--- src/rtl/fetch_pkg.sv ---
// Shared types and constants for the instruction fetch controller.
package fetch_pkg;

  typedef enum logic [1:0] {
    IDLE  = 2'd0,
    RUN   = 2'd1,
    DRAIN = 2'd2
  } fetch_state_e;

  localparam logic [31:0] PC_STEP          = 32'd4;
  localparam logic [31:0] DEFAULT_RESET_PC = 32'h0000_0000;

  // Width of the saturating timeout counter; TIMEOUT_CYC must fit in it.
  localparam int TMO_W = 16;

  function automatic logic [31:0] next_pc(input logic [31:0] pc);
    return pc + PC_STEP;
  endfunction

endpackage

--- src/rtl/fetch_out_reg.sv ---
// Valid/ready output register toward decode, with a wrong-path flush.
module fetch_out_reg (
  input  logic        clk,
  input  logic        reset,
  input  logic        flush,
  input  logic        load,
  input  logic        ready,
  input  logic [31:0] fetch_instr,
  input  logic [31:0] fetch_pc,
  input  logic [31:0] fetch_pcplus4,
  output logic        valid,
  output logic [31:0] instr,
  output logic [31:0] pc,
  output logic [31:0] pcplus4
);

  // Flush beats a refill, a refill beats a plain transfer that empties the slot.
  always_ff @(posedge clk or posedge reset) begin
    if (reset) begin
      valid   <= 1'b0;
      instr   <= 32'd0;
      pc      <= 32'd0;
      pcplus4 <= 32'd0;
    end else if (flush) begin
      valid <= 1'b0;
    end else if (load) begin
      valid   <= 1'b1;
      instr   <= fetch_instr;
      pc      <= fetch_pc;
      pcplus4 <= fetch_pcplus4;
    end else if (ready) begin
      valid <= 1'b0;
    end
  end

endmodule

--- src/rtl/fetch_ctrl.sv ---
// Instruction fetch sequencer: owns the PC, drives the imem req/ack
// handshake, applies redirects and feeds decode through fetch_out_reg.
module fetch_ctrl
  import fetch_pkg::*;
#(
  parameter logic [31:0] RESET_PC    = DEFAULT_RESET_PC,
  parameter int          TIMEOUT_CYC = 256
) (
  input  logic        clk,
  input  logic        reset,
  input  logic        redirect_valid,
  input  logic [31:0] redirect_pc,
  output logic        imem_req,
  output logic [31:0] imem_addr,
  input  logic        imem_ack,
  input  logic [31:0] imem_rdata,
  output logic        if_valid,
  input  logic        if_ready,
  output logic [31:0] if_instr,
  output logic [31:0] if_pc,
  output logic [31:0] if_pcplus4,
  output logic        imem_err
);

  localparam logic [TMO_W-1:0] TMO_LIMIT = TMO_W'(TIMEOUT_CYC);
  localparam logic [TMO_W-1:0] TMO_MAX   = '1;
  localparam logic [TMO_W-1:0] TMO_ONE   = TMO_W'(1);

  fetch_state_e     state;
  logic [31:0]      pc;
  logic [31:0]      saved_pc;
  logic             pending;
  logic [TMO_W-1:0] tmo_cnt;
  logic             slot_free;
  logic             accept;
  logic             load;

  assign slot_free = !if_valid || if_ready;
  assign accept    = imem_req && imem_ack;
  assign load      = accept && (state == RUN) && !redirect_valid;

  // The address is always the PC: during DRAIN the PC still holds the stale
  // request address and the redirect target waits in saved_pc.
  assign imem_addr = pc;

  // Request while the output slot can take a word, and never drop a request
  // that the memory has not yet acknowledged.
  always_comb begin
    imem_req = 1'b0;
    case (state)
      RUN:     imem_req = slot_free || pending;
      DRAIN:   imem_req = 1'b1;
      default: imem_req = 1'b0;
    endcase
  end

  // Control FSM and PC update; a redirect outranks every other event.
  always_ff @(posedge clk or posedge reset) begin
    if (reset) begin
      state    <= IDLE;
      pc       <= RESET_PC;
      saved_pc <= RESET_PC;
      pending  <= 1'b0;
    end else begin
      case (state)
        IDLE: begin
          state   <= RUN;
          pending <= 1'b0;
          if (redirect_valid) pc <= redirect_pc;
        end
        RUN: begin
          pending <= imem_req && !imem_ack && !redirect_valid;
          if (redirect_valid) begin
            if (imem_req && !imem_ack) begin
              saved_pc <= redirect_pc;
              state    <= DRAIN;
            end else begin
              pc <= redirect_pc;
            end
          end else if (accept) begin
            pc <= next_pc(pc);
          end
        end
        DRAIN: begin
          pending <= 1'b0;
          if (imem_ack) begin
            pc    <= redirect_valid ? redirect_pc : saved_pc;
            state <= RUN;
          end else if (redirect_valid) begin
            saved_pc <= redirect_pc;
          end
        end
        default: begin
          state   <= IDLE;
          pending <= 1'b0;
        end
      endcase
    end
  end

  // Saturating count of unanswered request cycles and the sticky error flag.
  always_ff @(posedge clk or posedge reset) begin
    if (reset) begin
      tmo_cnt  <= '0;
      imem_err <= 1'b0;
    end else begin
      if (accept) begin
        tmo_cnt <= '0;
      end else if (imem_req && (tmo_cnt != TMO_MAX)) begin
        tmo_cnt <= tmo_cnt + TMO_ONE;
      end
      if ((TIMEOUT_CYC != 0) && imem_req && !imem_ack && ((tmo_cnt + TMO_ONE) >= TMO_LIMIT)) begin
        imem_err <= 1'b1;
      end
    end
  end

  fetch_out_reg u_out_reg (
    .clk           (clk),
    .reset         (reset),
    .flush         (redirect_valid),
    .load          (load),
    .ready         (if_ready),
    .fetch_instr   (imem_rdata),
    .fetch_pc      (pc),
    .fetch_pcplus4 (next_pc(pc)),
    .valid         (if_valid),
    .instr         (if_instr),
    .pc            (if_pc),
    .pcplus4       (if_pcplus4)
  );

endmodule

--- config.mk ---
export PLATFORM = asap7
export DESIGN_NAME = fetch_ctrl
export DESIGN_NICKNAME = d
export VERILOG_FILES = /design/src/rtl/fetch_pkg.sv /design/src/rtl/fetch_out_reg.sv /design/src/rtl/fetch_ctrl.sv
export SDC_FILE = /design/constraint.sdc
export NUM_CORES = 1
export LEC_CHECK = 0
export BUFFER_PORTS_ARGS = -buffer_cell BUFx4_ASAP7_75t_R
export CAP_MARGIN = 5
export CORE_MARGIN = 1
export CORE_UTILIZATION = 61
export CORNER = TC
export CTS_CLUSTER_DIAMETER = 30
export DETAILED_ROUTE_END_ITERATION = 10
export PLACE_DENSITY = 0.9
export SYNTH_ARGS = -nofsm -noshare
export SYNTH_HDL_FRONTEND = slang
export SYNTH_SLANG_ARGS = --single-unit
--- constraint.sdc ---
# times in ps, capacitances in fF
create_clock -name clk -period 1680 [get_ports clk]
set_input_delay 252 -clock clk [delete_from_list [all_inputs] [get_ports clk]]
set_output_delay 252 -clock clk [all_outputs]
set_load 0.5 [all_outputs]
--- asap7_excerpts/config.mk ---
# Some lines of asap7/config.mk
# A value set with ?= is a default, which the design's own settings replace.
export DONT_USE_CELLS          = *x1p*_ASAP7* *xp*_ASAP7*
export DONT_USE_CELLS          += SDF* ICG*
export PLACE_DENSITY ?= 0.60
export MIN_ROUTING_LAYER       ?= M2
export MIN_CLK_ROUTING_LAYER   ?= M4
export MAX_ROUTING_LAYER       ?= M7
--- asap7_excerpts/tech.lef ---
# Some lines of asap7/lef/asap7_tech_1x_201209.lef
LAYER M2
  TYPE ROUTING ;
  DIRECTION HORIZONTAL ;
  WIDTH 0.018 ;
  PITCH 0.045 0.036 ;
END M2
LAYER M3
  TYPE ROUTING ;
  DIRECTION VERTICAL ;
  PITCH 0.036 ;
  WIDTH 0.018 ;
END M3
LAYER M4
  TYPE ROUTING ;
  DIRECTION HORIZONTAL ;
  PITCH 0.048 ;
  WIDTH 0.024 ;
END M4
LAYER M5
  TYPE ROUTING ;
  DIRECTION VERTICAL ;
  PITCH 0.048 ;
  WIDTH 0.024 ;
END M5
LAYER M6
  TYPE ROUTING ;
  DIRECTION HORIZONTAL ;
  PITCH 0.064 ;
  WIDTH 0.032 ;
END M6
LAYER M7
  TYPE ROUTING ;
  DIRECTION VERTICAL ;
  PITCH 0.064 ;
  WIDTH 0.032 ;
  TYPE ROUTING ;
  DIRECTION VERTICAL ;
END M7
# Some lines of asap7/lef/asap7sc7p5t_28_R_1x_220121a.lef
SITE asap7sc7p5t
  CLASS CORE ;
  SIZE 0.054 BY 0.270 ;
END asap7sc7p5t
--- asap7_excerpts/setRC.tcl ---
# Some lines of asap7/setRC.tcl
# Resistance in kohm and capacitance in fF, per um of wire. Final timing uses extracted values instead.
set_layer_rc -layer M2 -resistance 4.62311E-02 -capacitance 1.84542E-01
set_layer_rc -layer M3 -resistance 3.63251E-02 -capacitance 1.53955E-01
set_layer_rc -layer M4 -resistance 2.03083E-02 -capacitance 1.89434E-01
set_layer_rc -layer M5 -resistance 1.93005E-02 -capacitance 1.71593E-01
set_layer_rc -layer M6 -resistance 1.18619E-02 -capacitance 1.76146E-01
set_layer_rc -layer M7 -resistance 1.25311E-02 -capacitance 1.47030E-01
set_wire_rc -signal -resistance 3.23151E-02 -capacitance 1.73323E-01
set_wire_rc -clock -resistance 5.13971E-02 -capacitance 1.44549E-01
--- asap7_excerpts/cells.lib ---
/* Parts of the Liberty data used for synthesis and timing (excerpt, values as in the source).
   Cells: for some kinds of gate, the type with the most total area after synthesis of run 1. It
   also covers part of the worst setup path after layout of run 1. Delay tables are given for some
   arcs of that path, cut to the rows and columns near its slews and loads. All files have the units
   and conditions of the first. Other cells, attributes and tables are omitted. */
/* asap7/lib/NLDM/asap7sc7p5t_AO_RVT_TT_nldm_211120.lib.gz */
library (asap7sc7p5t_AO_RVT_TT_nldm_211120) {
  delay_model : table_lookup;
  capacitive_load_unit (1,ff);
  leakage_power_unit : "1pW";
  time_unit : "1ps";
  voltage_unit : "1V";
  nom_temperature : 25;
  nom_voltage : 0.7;
  operating_conditions (PVT_0P7V_25C) {
    process : 1;
    temperature : 25;
    voltage : 0.7;
  }
  cell (AO21x1_ASAP7_75t_R) {
    area : 0.08748;
    leakage_power () {
      value : 121.333;
    }
    pin (Y) {
      direction : output;
      function : "(A1 * A2) + (B)";
    }
    pin (A1) {
      direction : input;
      capacitance : 0.556025;
      rise_capacitance : 0.556025;
      fall_capacitance : 0.547479;
    }
    pin (A2) {
      direction : input;
      capacitance : 0.57002;
      rise_capacitance : 0.57002;
      fall_capacitance : 0.56961;
    }
    pin (B) {
      direction : input;
      capacitance : 0.570737;
      rise_capacitance : 0.56451;
      fall_capacitance : 0.570737;
    }
  }
}
/* asap7/lib/NLDM/asap7sc7p5t_INVBUF_RVT_TT_nldm_220122.lib.gz */
library (asap7sc7p5t_INVBUF_RVT_TT_nldm_211120) {
  lu_table_template (delay_template_7x7_x1) {
    variable_1 : input_net_transition;
    variable_2 : total_output_net_capacitance;
  }
  cell (BUFx4_ASAP7_75t_R) {
    area : 0.10206;
    pin (Y) {
      direction : output;
      function : "A";
      timing () {
        related_pin : "A";
        timing_sense : positive_unate;
        timing_type : combinational;
        cell_fall (delay_template_7x7_x1) {
          index_1 ("5, 10, 20, 40, 80");
          index_2 ("2.88, 5.76");
          values ( \
            "26.2343, 29.8807", \
            "27.8941, 31.5193", \
            "31.4725, 35.1102", \
            "38.9116, 42.5448", \
            "50.9699, 54.8296" \
          );
        }
      }
    }
    pin (A) {
      direction : input;
      capacitance : 0.538751;
      rise_capacitance : 0.538751;
      fall_capacitance : 0.538594;
    }
  }
  cell (INVx1_ASAP7_75t_R) {
    area : 0.04374;
    leakage_power () {
      value : 51.1588;
    }
    pin (Y) {
      direction : output;
      function : "!A";
      timing () {
        related_pin : "A";
        timing_sense : negative_unate;
        timing_type : combinational;
        cell_fall (delay_template_7x7_x1) {
          index_1 ("40, 80");
          index_2 ("1.44, 2.88, 5.76");
          values ( \
            "17.8226, 24.5832, 35.049", \
            "23.7179, 33.1966, 47.1425" \
          );
        }
      }
    }
    pin (A) {
      direction : input;
      capacitance : 0.619928;
      rise_capacitance : 0.619928;
      fall_capacitance : 0.619647;
    }
  }
}
/* asap7/lib/NLDM/asap7sc7p5t_OA_RVT_TT_nldm_211120.lib.gz */
library (asap7sc7p5t_OA_RVT_TT_nldm_211120) {
  lu_table_template (delay_template_7x7_x1) {
    variable_1 : input_net_transition;
    variable_2 : total_output_net_capacitance;
  }
  cell (OA21x2_ASAP7_75t_R) {
    area : 0.10206;
    leakage_power () {
      value : 177.822;
    }
    pin (Y) {
      direction : output;
      function : "(A1 * B) + (A2 * B)";
    }
    pin (A1) {
      direction : input;
      capacitance : 0.554684;
      rise_capacitance : 0.547145;
      fall_capacitance : 0.554684;
    }
    pin (A2) {
      direction : input;
      capacitance : 0.584891;
      rise_capacitance : 0.583924;
      fall_capacitance : 0.584891;
    }
    pin (B) {
      direction : input;
      capacitance : 0.572654;
      rise_capacitance : 0.572654;
      fall_capacitance : 0.565111;
    }
  }
  cell (OAI21x1_ASAP7_75t_R) {
    area : 0.11664;
    pin (Y) {
      direction : output;
      function : "(!A1 * !A2) + (!B)";
      timing () {
        related_pin : "A1";
        timing_sense : negative_unate;
        timing_type : combinational;
        cell_rise (delay_template_7x7_x1) {
          index_1 ("5, 10, 20");
          index_2 ("2.88, 5.76, 11.52");
          values ( \
            "18.8372, 30.0249, 52.3277", \
            "20.4185, 31.5702, 53.9106", \
            "23.7343, 34.8714, 57.1136" \
          );
        }
      }
    }
    pin (A1) {
      direction : input;
      capacitance : 1.1124;
      rise_capacitance : 1.1124;
      fall_capacitance : 1.09705;
    }
    pin (A2) {
      direction : input;
      capacitance : 0.952497;
      rise_capacitance : 0.952497;
      fall_capacitance : 0.952422;
    }
    pin (B) {
      direction : input;
      capacitance : 1.25069;
      rise_capacitance : 1.24855;
      fall_capacitance : 1.25069;
    }
  }
}
/* asap7/lib/NLDM/asap7sc7p5t_SEQ_RVT_TT_nldm_220123.lib */
library (asap7sc7p5t_SEQ_RVT_TT_nldm_220123) {
  cell (DFFASRHQNx1_ASAP7_75t_R) {
    area : 0.37908;
    leakage_power () {
      value : 288.555;
    }
    pin (QN) {
      direction : output;
      function : "IQN";
    }
    pin (CLK) {
      direction : input;
      capacitance : 0.462899;
      rise_capacitance : 0.462899;
      fall_capacitance : 0.461096;
    }
    pin (D) {
      direction : input;
      capacitance : 0.561679;
      rise_capacitance : 0.561679;
      fall_capacitance : 0.558755;
    }
    pin (RESETN) {
      direction : input;
      capacitance : 0.73979;
      rise_capacitance : 0.73979;
      fall_capacitance : 0.737324;
    }
    pin (SETN) {
      direction : input;
      capacitance : 1.07945;
      rise_capacitance : 1.07724;
      fall_capacitance : 1.07945;
    }
    ff (IQN,IQNN) {
      clear : "!SETN";
      clocked_on : "CLK";
      next_state : "!D";
      preset : "!RESETN";
    }
  }
}
/* asap7/lib/NLDM/asap7sc7p5t_SIMPLE_RVT_TT_nldm_211120.lib.gz */
library (asap7sc7p5t_SIMPLE_RVT_TT_nldm_211120) {
  lu_table_template (delay_template_7x7_x1) {
    variable_1 : input_net_transition;
    variable_2 : total_output_net_capacitance;
  }
  cell (NAND2x1_ASAP7_75t_R) {
    area : 0.08748;
    leakage_power () {
      value : 91.2355;
    }
    pin (Y) {
      direction : output;
      function : "(!A) + (!B)";
    }
    pin (A) {
      direction : input;
      capacitance : 0.990183;
      rise_capacitance : 0.990183;
      fall_capacitance : 0.953971;
    }
    pin (B) {
      direction : input;
      capacitance : 0.990331;
      rise_capacitance : 0.988843;
      fall_capacitance : 0.990331;
    }
  }
  cell (OR2x2_ASAP7_75t_R) {
    area : 0.08748;
    pin (Y) {
      direction : output;
      function : "(A) + (B)";
      timing () {
        related_pin : "B";
        timing_sense : positive_unate;
        timing_type : combinational;
        cell_fall (delay_template_7x7_x1) {
          index_1 ("5, 10");
          index_2 ("1.44, 2.88");
          values ( \
            "22.7402, 26.1801", \
            "24.0987, 27.5225" \
          );
        }
      }
    }
    pin (A) {
      direction : input;
      capacitance : 0.506717;
      rise_capacitance : 0.495458;
      fall_capacitance : 0.506717;
    }
    pin (B) {
      direction : input;
      capacitance : 0.520764;
      rise_capacitance : 0.520764;
      fall_capacitance : 0.519559;
    }
  }
}
# Use of the excerpt's cells after synthesis of run 1
# synth_cells_by_type
lib_cell,count,area_um2
DFFASRHQNx1,179,67.855
AO21x1,125,10.935
OA21x2,89,9.083
INVx1,160,6.998
NAND2x1,62,5.424
OAI21x1,17,1.983
OR2x2,17,1.487
types not in the excerpt (25),296,30.356
all cells,945,134.121

# Cell delays on the worst setup path of the routed design of run 1
# Extracted parasitics: loads include the wires, and delays are computed at the effective capacitance, not at the whole load.
# layout_launch
kind,input to output
port_arrival_ps,252.0
# layout_arcs
lib_cell,arc,edges,input_wire_delay_ps,in_slew_ps,output_load_fF,arc_delay_ps
BUFx4,A -> Y,fall -> fall,0.1,0.2,0.58,21.7
OR2x2,B -> Y,fall -> fall,0.0,9.4,2.84,27.1
OAI21x1,A1 -> Y,fall -> rise,0.3,16.2,7.28,39.2
INVx1,A -> Y,rise -> fall,0.6,72.9,3.56,34.8
BUFx4,A -> Y,fall -> fall,0.2,41.3,0.60,36.4
# layout_path_end
arrival_time_ps,412.4
required_ps,1428.0
setup_slack_ps,1015.6

==> results.json, run 1 <==
{
  "crit_type": "in2out",
  "coreArea_um2": 216,
  "yosysMostFrequentCell": "DFFASRHQNx1",
  "crit_arrival_ps": 412,
  "drcViolationCount": 0,
  "post_dp_cell_area_um2": 161,
  "die_area_um2": 283,
  "ant_nets": 0,
  "num_vias": 10000,
  "synth.distinct_cells": 32,
  "wire_per_inst_um": 2.10,
  "overflow": 0,
  "numCtsBuffers": 17,
  "max_freq_ghz": 1.51,
  "tritoncts": "built",
  "cts-root-buf": "BUFx4",
  "start_util": 0.622,
  "ys_seq_area_frac": 0.506,
  "viasPerCell": 7.14,
  "rows": 54,
  "busiest_layer": "M2",
  "setup.worst_path.start_class": "primary input",
  "fin_skew_ps": 7.23,
  "final_util": 0.774,
  "min_period_ps": 664,
  "status": "completed",
  "routed_wl_um": 2960,
  "end_kind": "primary output",
  "cts.sink_count": 179,
  "clock_path_buffers": 2,
  "grt_use_m3": 0.238,
  "slew_violations": 0,
  "post_cts.repair.setup_buffers": 0,
  "cts.clk_slew.worst_paths_ps": 18,
  "num-nets-final": 1355,
  "fillerInstances": 1025,
  "ys.flop_type": "DFFASRHQNx1",
  "ioPinCount": 200,
  "syn_inst": 945,
  "tightest_slew_ps": 267,
  "die_w_um": 16.8,
  "crit_fanout": 9,
  "hold_viol": 0,
  "netlist.area_leader.share": 0.506,
  "grt_max_degree": 105,
  "yosysWarnings": 1,
  "place_congestion": 0.556,
  "diodes": 0,
  "peakVddDrop_v": 0.00150,
  "use_m4": 0.0402,
  "syn_avg_cell_area_um2": 0.142,
  "post-route-period-util": 0.395,
  "drtIter0Drc": 327,
  "powerDensity_nw_per_um2": 4240,
  "dieHeight_um": 16.8,
  "yosys-top-cells-area": "DFFASRHQNx1 (51%), AO21x1 (8.2%), OA21x2 (6.8%)",
  "use_m2": 0.312,
  "synth_area_um2": 134,
  "max_cap_violations": 0,
  "cts_resized": 0,
  "drtPass1Iterations": 4,
  "crit_required_ps": 1428,
  "yosysTopAreaCell": "DFFASRHQNx1",
  "setup_viol": 0,
  "synth_common_cells": "DFFASRHQNx1 (179), INVx1 (160), AO21x1 (125)",
  "final_cell_area_um2": 167,
  "area_growth_pct": 24.5,
  "port_buffers": 199,
  "hold_path_class": "reg2reg",
  "holdBufCountCts": 0,
  "h-tree-depth": 4,
  "async_reset_ff_frac": 1.00,
  "grt_pass1_wl_um": 4590,
  "rsz0062_at_grt": "false",
  "post-dp-hpwl_um": 2110,
  "max_slew_margin": 0.167,
  "grt_use_total": 0.126,
  "ys_ff_latch": 179,
  "whs_ps": 57.2,
  "grt_pass1_vias": 8828,
  "worstSkewPairLatency_ps": 86,
  "finalSetupTns_ps": 0,
  "p_leak_nw": 115,
  "drive_above_1_share": 0.321
}
-- worst paths after layout --
check / slack, ps / depth (start not counted) / endpoint / from
worst max-delay path: 1016 / 5 / imem_req / if_ready
worst min-delay path: 57 / 1 / u_out_reg.pcplus4[12] / u_out_reg.pcplus4[12]
worst max register to register: 1099 / 7 / u_out_reg.pcplus4[25] / state[1]
worst min register to register: 57 / 1 / u_out_reg.pcplus4[12] / u_out_reg.pcplus4[12]
max in group asynchronous: 1229 / 3 / u_out_reg.pcplus4[23] / reset
min in group asynchronous: 216 / 2 / u_out_reg.instr[6] / reset
-- cell families after synthesis --
group | share of synthesized area
compound gates | 0.241
other cells | 0.000326
buf+inv | 0.0865
xor+xnor | 0.0217
simple gates | 0.144
flops | 0.506
-- cell usage in the layout (no fill, tap or decap), types with 6 or more instances in the layout --
cell type,instances
INVx1,159
BUFx3,7
XNOR2x2,14
BUFx4,200
OAI21x1,17
OA21x2,89
AO221x1,11
TIEHIx1,179
OR3x1,26
AOI21x1,12
AO22x1,12
OR4x1,11
OR2x2,17
AND3x1,20
AND2x2,30
NAND2x1,62
OA22x2,10
DFFASRHQNx1,179
OA211x2,12
NOR2x1,49
BUFx10,18
AO21x1,125
OAI22x1,6
-- metrics by stage --
| step | instances | worst slack, ps | power, mW |
|---|---|---|---|
| 2_1_floorplan | 1123 | 939 | 0.502 |
| 3_3_place_gp | 1375 | 993 | 0.601 |
| 3_5_place_dp | 1375 | 987 | 0.607 |
| 4_1_cts | 1406 | 1019 | 0.708 |
| 5_1_grt | 1406 | 1012 | 0.730 |
| 6_report | 1406 | 1016 | 0.708 |
-- metal layers --
| metal | up-vias | wire, um |
|---|---|---|
| M3 | 969 | 1400 |
| M6 | 0 | 0 |
| M2 | 5330 | 957 |
| M5 | 0 | 97 |
| M4 | 137 | 508 |
| M1 | 3596 | - |
| M7 | - | 0 |
-- worst max-delay path, stage by stage --
cell and delay (ps):
BUFx4 22, OR2x2 27, OAI21x1 39, INVx1 35
BUFx4 36
-- registers in the layout (all words and copies together) (netlist names), 2 cells and up --
signal,cells
imem_addr,32
u_out_reg.pcplus4,32
u_out_reg.instr,32
u_out_reg.pc,30
state,2
saved_pc,32
tmo_cnt,16
-- layout make-up --
type                       instances  area (um^2)  area share
sequential                       179         67.9       0.406
multi-input combinational        543         54.6       0.327
timing repair buffer             206         20.9       0.125
tie                              179         7.83      0.0469
inverter                         160         7.04      0.0422
clock buffer                      19         3.78      0.0226
tap                              108         3.15      0.0189
clock inverter                    12         1.78      0.0107
-- where the power goes --
group          total [mW]  leakage (nW)  switching, mW  internal [mW]
Combinational       0.352          76.6          0.155          0.197
Clock               0.101          7.04         0.0503         0.0506
Sequential          0.255          31.7         0.0451          0.210
Power figures use the tool's default switching activity.
==> run 2, diff against run 1 <==
--- a/config.mk
+++ b/config.mk
@@ -8,11 +8,11 @@
 export BUFFER_PORTS_ARGS = -buffer_cell BUFx4_ASAP7_75t_R
 export CAP_MARGIN = 5
 export CORE_MARGIN = 1
-export CORE_UTILIZATION = 61
+export CORE_UTILIZATION = 57
 export CORNER = TC
 export CTS_CLUSTER_DIAMETER = 30
 export DETAILED_ROUTE_END_ITERATION = 10
-export PLACE_DENSITY = 0.9
+export PLACE_DENSITY = 0.85
 export SYNTH_ARGS = -nofsm -noshare
 export SYNTH_HDL_FRONTEND = slang
 export SYNTH_SLANG_ARGS = --single-unit
==> constraint.sdc (replaced) <==
# times in ps, capacitances in fF
create_clock -name clk -period 666 [get_ports clk]
set_input_delay 99.9 -clock clk [delete_from_list [all_inputs] [get_ports clk]]
set_output_delay 99.9 -clock clk [all_outputs]
set_load 0.5 [all_outputs]
==> run 2 against run 1 <==
Global-route usage is 0.78 points lower. Wire length is 0.68% lower. Power grew to 2.5 times the previous value. Utilization is 5.2 points lower. Hold slack worse by 23 ps. Largest power group unchanged.
==> results.json, run 2 (same netlist as run 1, synthesis figures left out) <==
{
  "final_util": 0.722,
  "hold_path_class": "in2reg",
  "power_frac_comb": 0.495,
  "tritoncts": "built",
  "whs_ps": 33.7,
  "port_buffers": 199,
  "cts_resized": 0,
  "hold_viol": 0,
  "post-dp-hpwl_um": 2120,
  "layout_setup_ws_ps": 184,
  "drive_above_1_share": 0.322,
  "multi_input_area_um2": 54.6,
  "start_util": 0.580,
  "p_clk_frac": 0.144,
  "power_mw": 1.78,
  "slowest_delay_ps": 102,
  "min-delay-start": "redirect_valid",
  "wire_per_inst_um": 2.08,
  "area_growth_pct": 24.3,
  "max_cap_violations": 0,
  "crit_type": "reg2reg",
  "max_freq_ghz": 2.08,
  "finalSetupTns_ps": 0,
  "overflow": 0,
  "swShare": 0.349,
  "numCtsBuffers": 17,
  "drtIter0Drc": 304,
  "ioPinCount": 200,
  "use_m2": 0.300,
  "setup_viol": 0,
  "coreArea_um2": 231,
  "place_congestion": 0.569,
  "worstSkewPairLatency_ps": 88,
  "stdcell_count": 1411,
  "h-tree-depth": 4,
  "busiest_layer": "M2",
  "post-route-period-util": 0.723,
  "die_area_um2": 301,
  "rows": 56,
  "post_cts.repair.setup_buffers": 0,
  "crit_required_ps": 732,
  "status": "completed",
  "fillerInstances": 1172,
  "dp_slack_ps": 192,
  "post_dp_cell_area_um2": 162,
  "reg2reg_to": "imem_addr[23]",
  "peakVddDrop_v": 0.00384,
  "ant_nets": 0,
  "cts.sink_count": 179,
  "drtPass1Iterations": 4,
  "powerDensity_nw_per_um2": 10700,
  "crit_path_frequent_cell": "BUFx3",
  "crit_family": "buffers and inverters",
  "fin_skew_ps": 8.95,
  "final_cell_area_um2": 167,
  "end_kind": "flip-flop",
  "setup.worst_path.start_class": "flip-flop",
  "internal_power_mw": 1.16,
  "hold_end": "u_out_reg.valid",
  "reg2reg_from": "state[0]",
  "rsz0062_at_grt": "false",
  "cts-root-buf": "BUFx4",
  "routed_wl_um": 2940,
  "slew_violations": 0,
  "p_sw_mw": 0.622,
  "cpMaxStageDelayCell": "DFFASRHQNx1",
  "reg2regPathDepth": 7,
  "die_w_um": 17.3,
  "crit_arrival_ps": 547,
  "crit_fanout": 69,
  "holdBufCountCts": 0,
  "seqPwrFrac": 0.361,
  "use_m4": 0.0326,
  "p_leak_nw": 116,
  "diodes": 0,
  "min_period_ps": 482,
  "num_vias": 10000,
  "critPathBufInv": 3,
  "num-nets-final": 1355,
  "hold_path_depth": 2,
  "drcViolationCount": 0,
  "grt_pass1_wl_um": 4620,
  "clock_path_buffers": 2,
  "grt_max_degree": 98,
  "critical_path.cell_chain": "INVx1 -> AND3x1 -> BUFx3 -> NAND2x1 -> BUFx3 -> OR2x2 -> OA211x2",
  "final_cell_mix": "BUFx4 (200), DFFASRHQNx1 (179), TIEHIx1 (179)",
  "final_common_cell": "BUFx4",
  "cts.clk_slew.worst_paths_ps": 17,
  "reg2reg_slack_ps": 184,
  "dieHeight_um": 17.3,
  "grt_pass1_vias": 8848,
  "placed_cells": 1379,
  "grt_use_total": 0.118,
  "viasPerCell": 7.10,
  "max_slew_margin": 0.162,
  "regArea_um2": 67.9,
  "grt_use_m3": 0.224,
  "tightest_slew_ps": 268
}
-- run 2: how the worst max path moves through the flow --
stage | startpoint | endpoint | slack (ps) | depth (start not counted)
floorplan | reset | imem_addr[0] | 77 | 1
global placement | redirect_valid | imem_addr[23] | 196 | 8
detailed placement | redirect_valid | imem_addr[23] | 192 | 8
CTS | state[0] | imem_addr[23] | 189 | 7
global route | state[0] | imem_addr[23] | 167 | 7
finish | state[0] | imem_addr[23] | 184 | 7
-- run 2: power by group through the flow --
stage	clock network [mW]	registers (mW)	logic (mW)
final	0.257	0.644	0.883
after global routing	0.267	0.653	0.924
after floorplan	0	0.625	0.640
after detailed placement	0	0.650	0.879
after global placement	0	0.647	0.868
after CTS	0.258	0.643	0.883
-- run 2: routing by layer --
metal  up-vias  wire (um)
M7           -          0
M6           0          0
M4         136        411
M3         859       1390
M2        5434       1050
M5           0         94
M1        3596          -
-- run 2: final cells by class --
type	instances	area share
clock buffer	22	0.0250
tie	179	0.0469
clock inverter	10	0.00533
inverter	160	0.0422
timing repair buffer	206	0.127
tap	112	0.0196
multi-input combinational	543	0.328
sequential	179	0.407
==> run 3, diff against run 2 <==
--- a/config.mk
+++ b/config.mk
@@ -5,6 +5,7 @@
 export SDC_FILE = /design/constraint.sdc
 export NUM_CORES = 1
 export LEC_CHECK = 0
+export ABC_AREA = 1
 export BUFFER_PORTS_ARGS = -buffer_cell BUFx4_ASAP7_75t_R
 export CAP_MARGIN = 5
 export CORE_MARGIN = 1
@@ -12,7 +13,7 @@
 export CORNER = TC
 export CTS_CLUSTER_DIAMETER = 30
 export DETAILED_ROUTE_END_ITERATION = 10
-export PLACE_DENSITY = 0.85
+export PLACE_DENSITY = 0.84
 export SYNTH_ARGS = -nofsm -noshare
 export SYNTH_HDL_FRONTEND = slang
 export SYNTH_SLANG_ARGS = --single-unit
==> constraint.sdc (replaced) <==
# times in ps, capacitances in fF
create_clock -name clk -period 490 [get_ports clk]
set_input_delay 73.5 -clock clk [delete_from_list [all_inputs] [get_ports clk]]
set_output_delay 73.5 -clock clk [all_outputs]
set_load 0.5 [all_outputs]
==> run 3 against run 2 <==
Clock power increased by 31%. Die area increased by 8.9%. First-iteration DRC count shrank 6.6%. Sequential share of layout area fell by 3.5 points. Final cell count grew 13%. Maximum frequency rose by 13%. Via count grew 6.8%. Register-to-register slack lost 120 ps. Largest power group unchanged. Highest routed layer unchanged.
==> results.json, run 3 <==
{
  "crit_type": "reg2reg",
  "max_cap_violations": 0,
  "h-tree-depth": 4,
  "setup_viol": 0,
  "clock_path_buffers": 2,
  "powerDensity_nw_per_um2": 13000,
  "p_leak_nw": 122,
  "cts.clk_slew.worst_paths_ps": 19,
  "crit_fanout": 55,
  "swShare": 0.392,
  "diodes": 0,
  "die_area_um2": 327,
  "seqPwrFrac": 0.356,
  "min_period_ps": 425,
  "routed_wl_um": 3190,
  "finalSetupTns_ps": 0,
  "critical_path.cell_chain": "INVx2 -> NAND2x1 -> NOR2x1 -> INVx2 -> NOR2x1 -> BUFx10 -> NAND2x1 -> OA21x2",
  "tritoncts": "built",
  "overflow": 0,
  "place_congestion": 0.571,
  "grt_pass1_wl_um": 5010,
  "post_cts.repair.setup_buffers": 0,
  "ys.flop_type": "DFFASRHQNx1",
  "max_slew_margin": 0.193,
  "slowest_delay_ps": 80,
  "async_reset_ff_frac": 1.00,
  "die_w_um": 18.1,
  "fin_skew_ps": 10.7,
  "power_mw": 2.38,
  "final_cell_mix": "NOR2x1 (207), BUFx4 (200), INVx1 (179), DFFASRHQNx1 (179), TIEHIx1 (179)",
  "grt_use_total": 0.119,
  "post-route-period-util": 0.867,
  "cts.sink_count": 179,
  "synth.distinct_cells": 31,
  "synth_common_cells": "NOR2x1 (207), INVx1 (180), DFFASRHQNx1 (179)",
  "post_dp_cell_area_um2": 177,
  "use_m4": 0.0330,
  "synth_area_um2": 148,
  "worstSkewPairLatency_ps": 91,
  "drtPass1Iterations": 4,
  "dieHeight_um": 18.1,
  "slew_violations": 0,
  "max_freq_ghz": 2.35,
  "rsz0062_at_grt": "false",
  "reg2reg_from": "state[0]",
  "grt_use_m3": 0.213,
  "cts-root-buf": "BUFx4",
  "power_frac_comb": 0.502,
  "crit_required_ps": 556,
  "hold_path_class": "in2async",
  "drtIter0Drc": 284,
  "busiest_layer": "M2",
  "peakVddDrop_v": 0.00646,
  "ys_ff_latch": 179,
  "crit_family": "simple AND/OR/NAND/NOR gates",
  "ant_nets": 0,
  "setup.worst_path.start_class": "flip-flop",
  "ys_seq_area_frac": 0.460,
  "yosysTopAreaCell": "DFFASRHQNx1",
  "tightest_slew_ps": 258,
  "status": "completed",
  "p_clk_frac": 0.142,
  "drcViolationCount": 0,
  "crit_arrival_ps": 491,
  "num_vias": 10700,
  "wire_per_inst_um": 2.00,
  "cts_resized": 0,
  "holdBufCountCts": 0,
  "yosys-top-cells-area": "DFFASRHQNx1 (46%), NOR2x1 (12%), NAND2x1 (7.5%)",
  "netlist.area_leader.share": 0.460,
  "end_kind": "flip-flop",
  "num-nets-final": 1532,
  "fillerInstances": 1332,
  "area_growth_pct": 23.6,
  "syn_inst": 1101,
  "grt_pass1_vias": 9375,
  "reg2reg_slack_ps": 65,
  "use_m2": 0.323,
  "rows": 59,
  "p_sw_mw": 0.931,
  "drive_above_1_share": 0.240,
  "grt_max_degree": 98,
  "critPathBufInv": 3,
  "yosysMostFrequentCell": "NOR2x1",
  "port_buffers": 199,
  "cpMaxStageDelayCell": "DFFASRHQNx1",
  "reg2reg_to": "u_out_reg.pcplus4[2]",
  "reg2regPathDepth": 8,
  "yosysWarnings": 1,
  "numCtsBuffers": 17,
  "hold_viol": 0,
  "viasPerCell": 6.72,
  "final_common_cell": "NOR2x1",
  "start_util": 0.578,
  "syn_avg_cell_area_um2": 0.134,
  "ioPinCount": 200,
  "post-dp-hpwl_um": 2460,
  "final_cell_area_um2": 182,
  "coreArea_um2": 255,
  "internal_power_mw": 1.44
}
[run 3: final cells by class]
| type | instances | area (um^2) | share of cell area |
|---|---|---|---|
| Clock buffer | 19 | 3.51 | 0.0193 |
| Clock inverter | 13 | 2.04 | 0.0112 |
| Inverter | 185 | 8.22 | 0.0451 |
| Multi-Input combinational cell | 689 | 67.7 | 0.371 |
| Sequential cell | 179 | 67.9 | 0.372 |
| Tap cell | 118 | 3.44 | 0.0189 |
| Tie cell | 179 | 7.83 | 0.0429 |
| Timing Repair Buffer | 212 | 21.9 | 0.120 |
[run 3: power groups by stage]
stage          registers (mW)  clock network, mW  logic (mW)
3_3_place_gp            0.852                  0        1.18
2_1_floorplan           0.839                  0       0.830
6_report                0.845              0.337        1.19
3_5_place_dp            0.856                  0        1.19
4_1_cts                 0.846              0.339        1.20
5_1_grt                 0.857              0.351        1.26
[run 3: cell families after synthesis]
group / after synthesis / synth area share
compound gates: 272 / 0.195
xor+xnor: 15 / 0.0164
buf+inv: 232 / 0.0814
flops: 179 / 0.460
other cells: 1 / 0.000296
simple gates: 402 / 0.248
[run 3: per-stage QoR]
stage | std cells | utilization | hold WS [ps] | worst slack, ps
finish | 1594 | 0.714 | 11.6 | 65.0
floorplan | 1279 | - | 53.7 | 153
detailed placement | 1562 | 0.693 | 55.9 | 80.6
global route | 1594 | 0.714 | 8.93 | 49.9
CTS | 1594 | 0.714 | 12.6 | 71.0
global placement | 1562 | 0.693 | 55.1 | 91.4
[run 3: per-layer routing]
metal  part of all wire  up-vias  wire (um)
M7                    0        -          0
M6                    0        0          0
M5                0.023        0         74
M4                 0.15       84        488
M3                 0.45      820       1420
M2                 0.38     5828       1210
M1                    -     3973          -
[run 3: how the worst max path moves through the flow]
stage / start / endpoint / cells past startpoint
finish: state[0] / u_out_reg.pcplus4[2] / 8
global route: state[0] / u_out_reg.pcplus4[30] / 8
CTS: state[0] / u_out_reg.pcplus4[27] / 8
detailed placement: state[0] / u_out_reg.pcplus4[25] / 8
global placement: state[0] / u_out_reg.pcplus4[27] / 8
floorplan: state[0] / u_out_reg.pcplus4[31] / 9
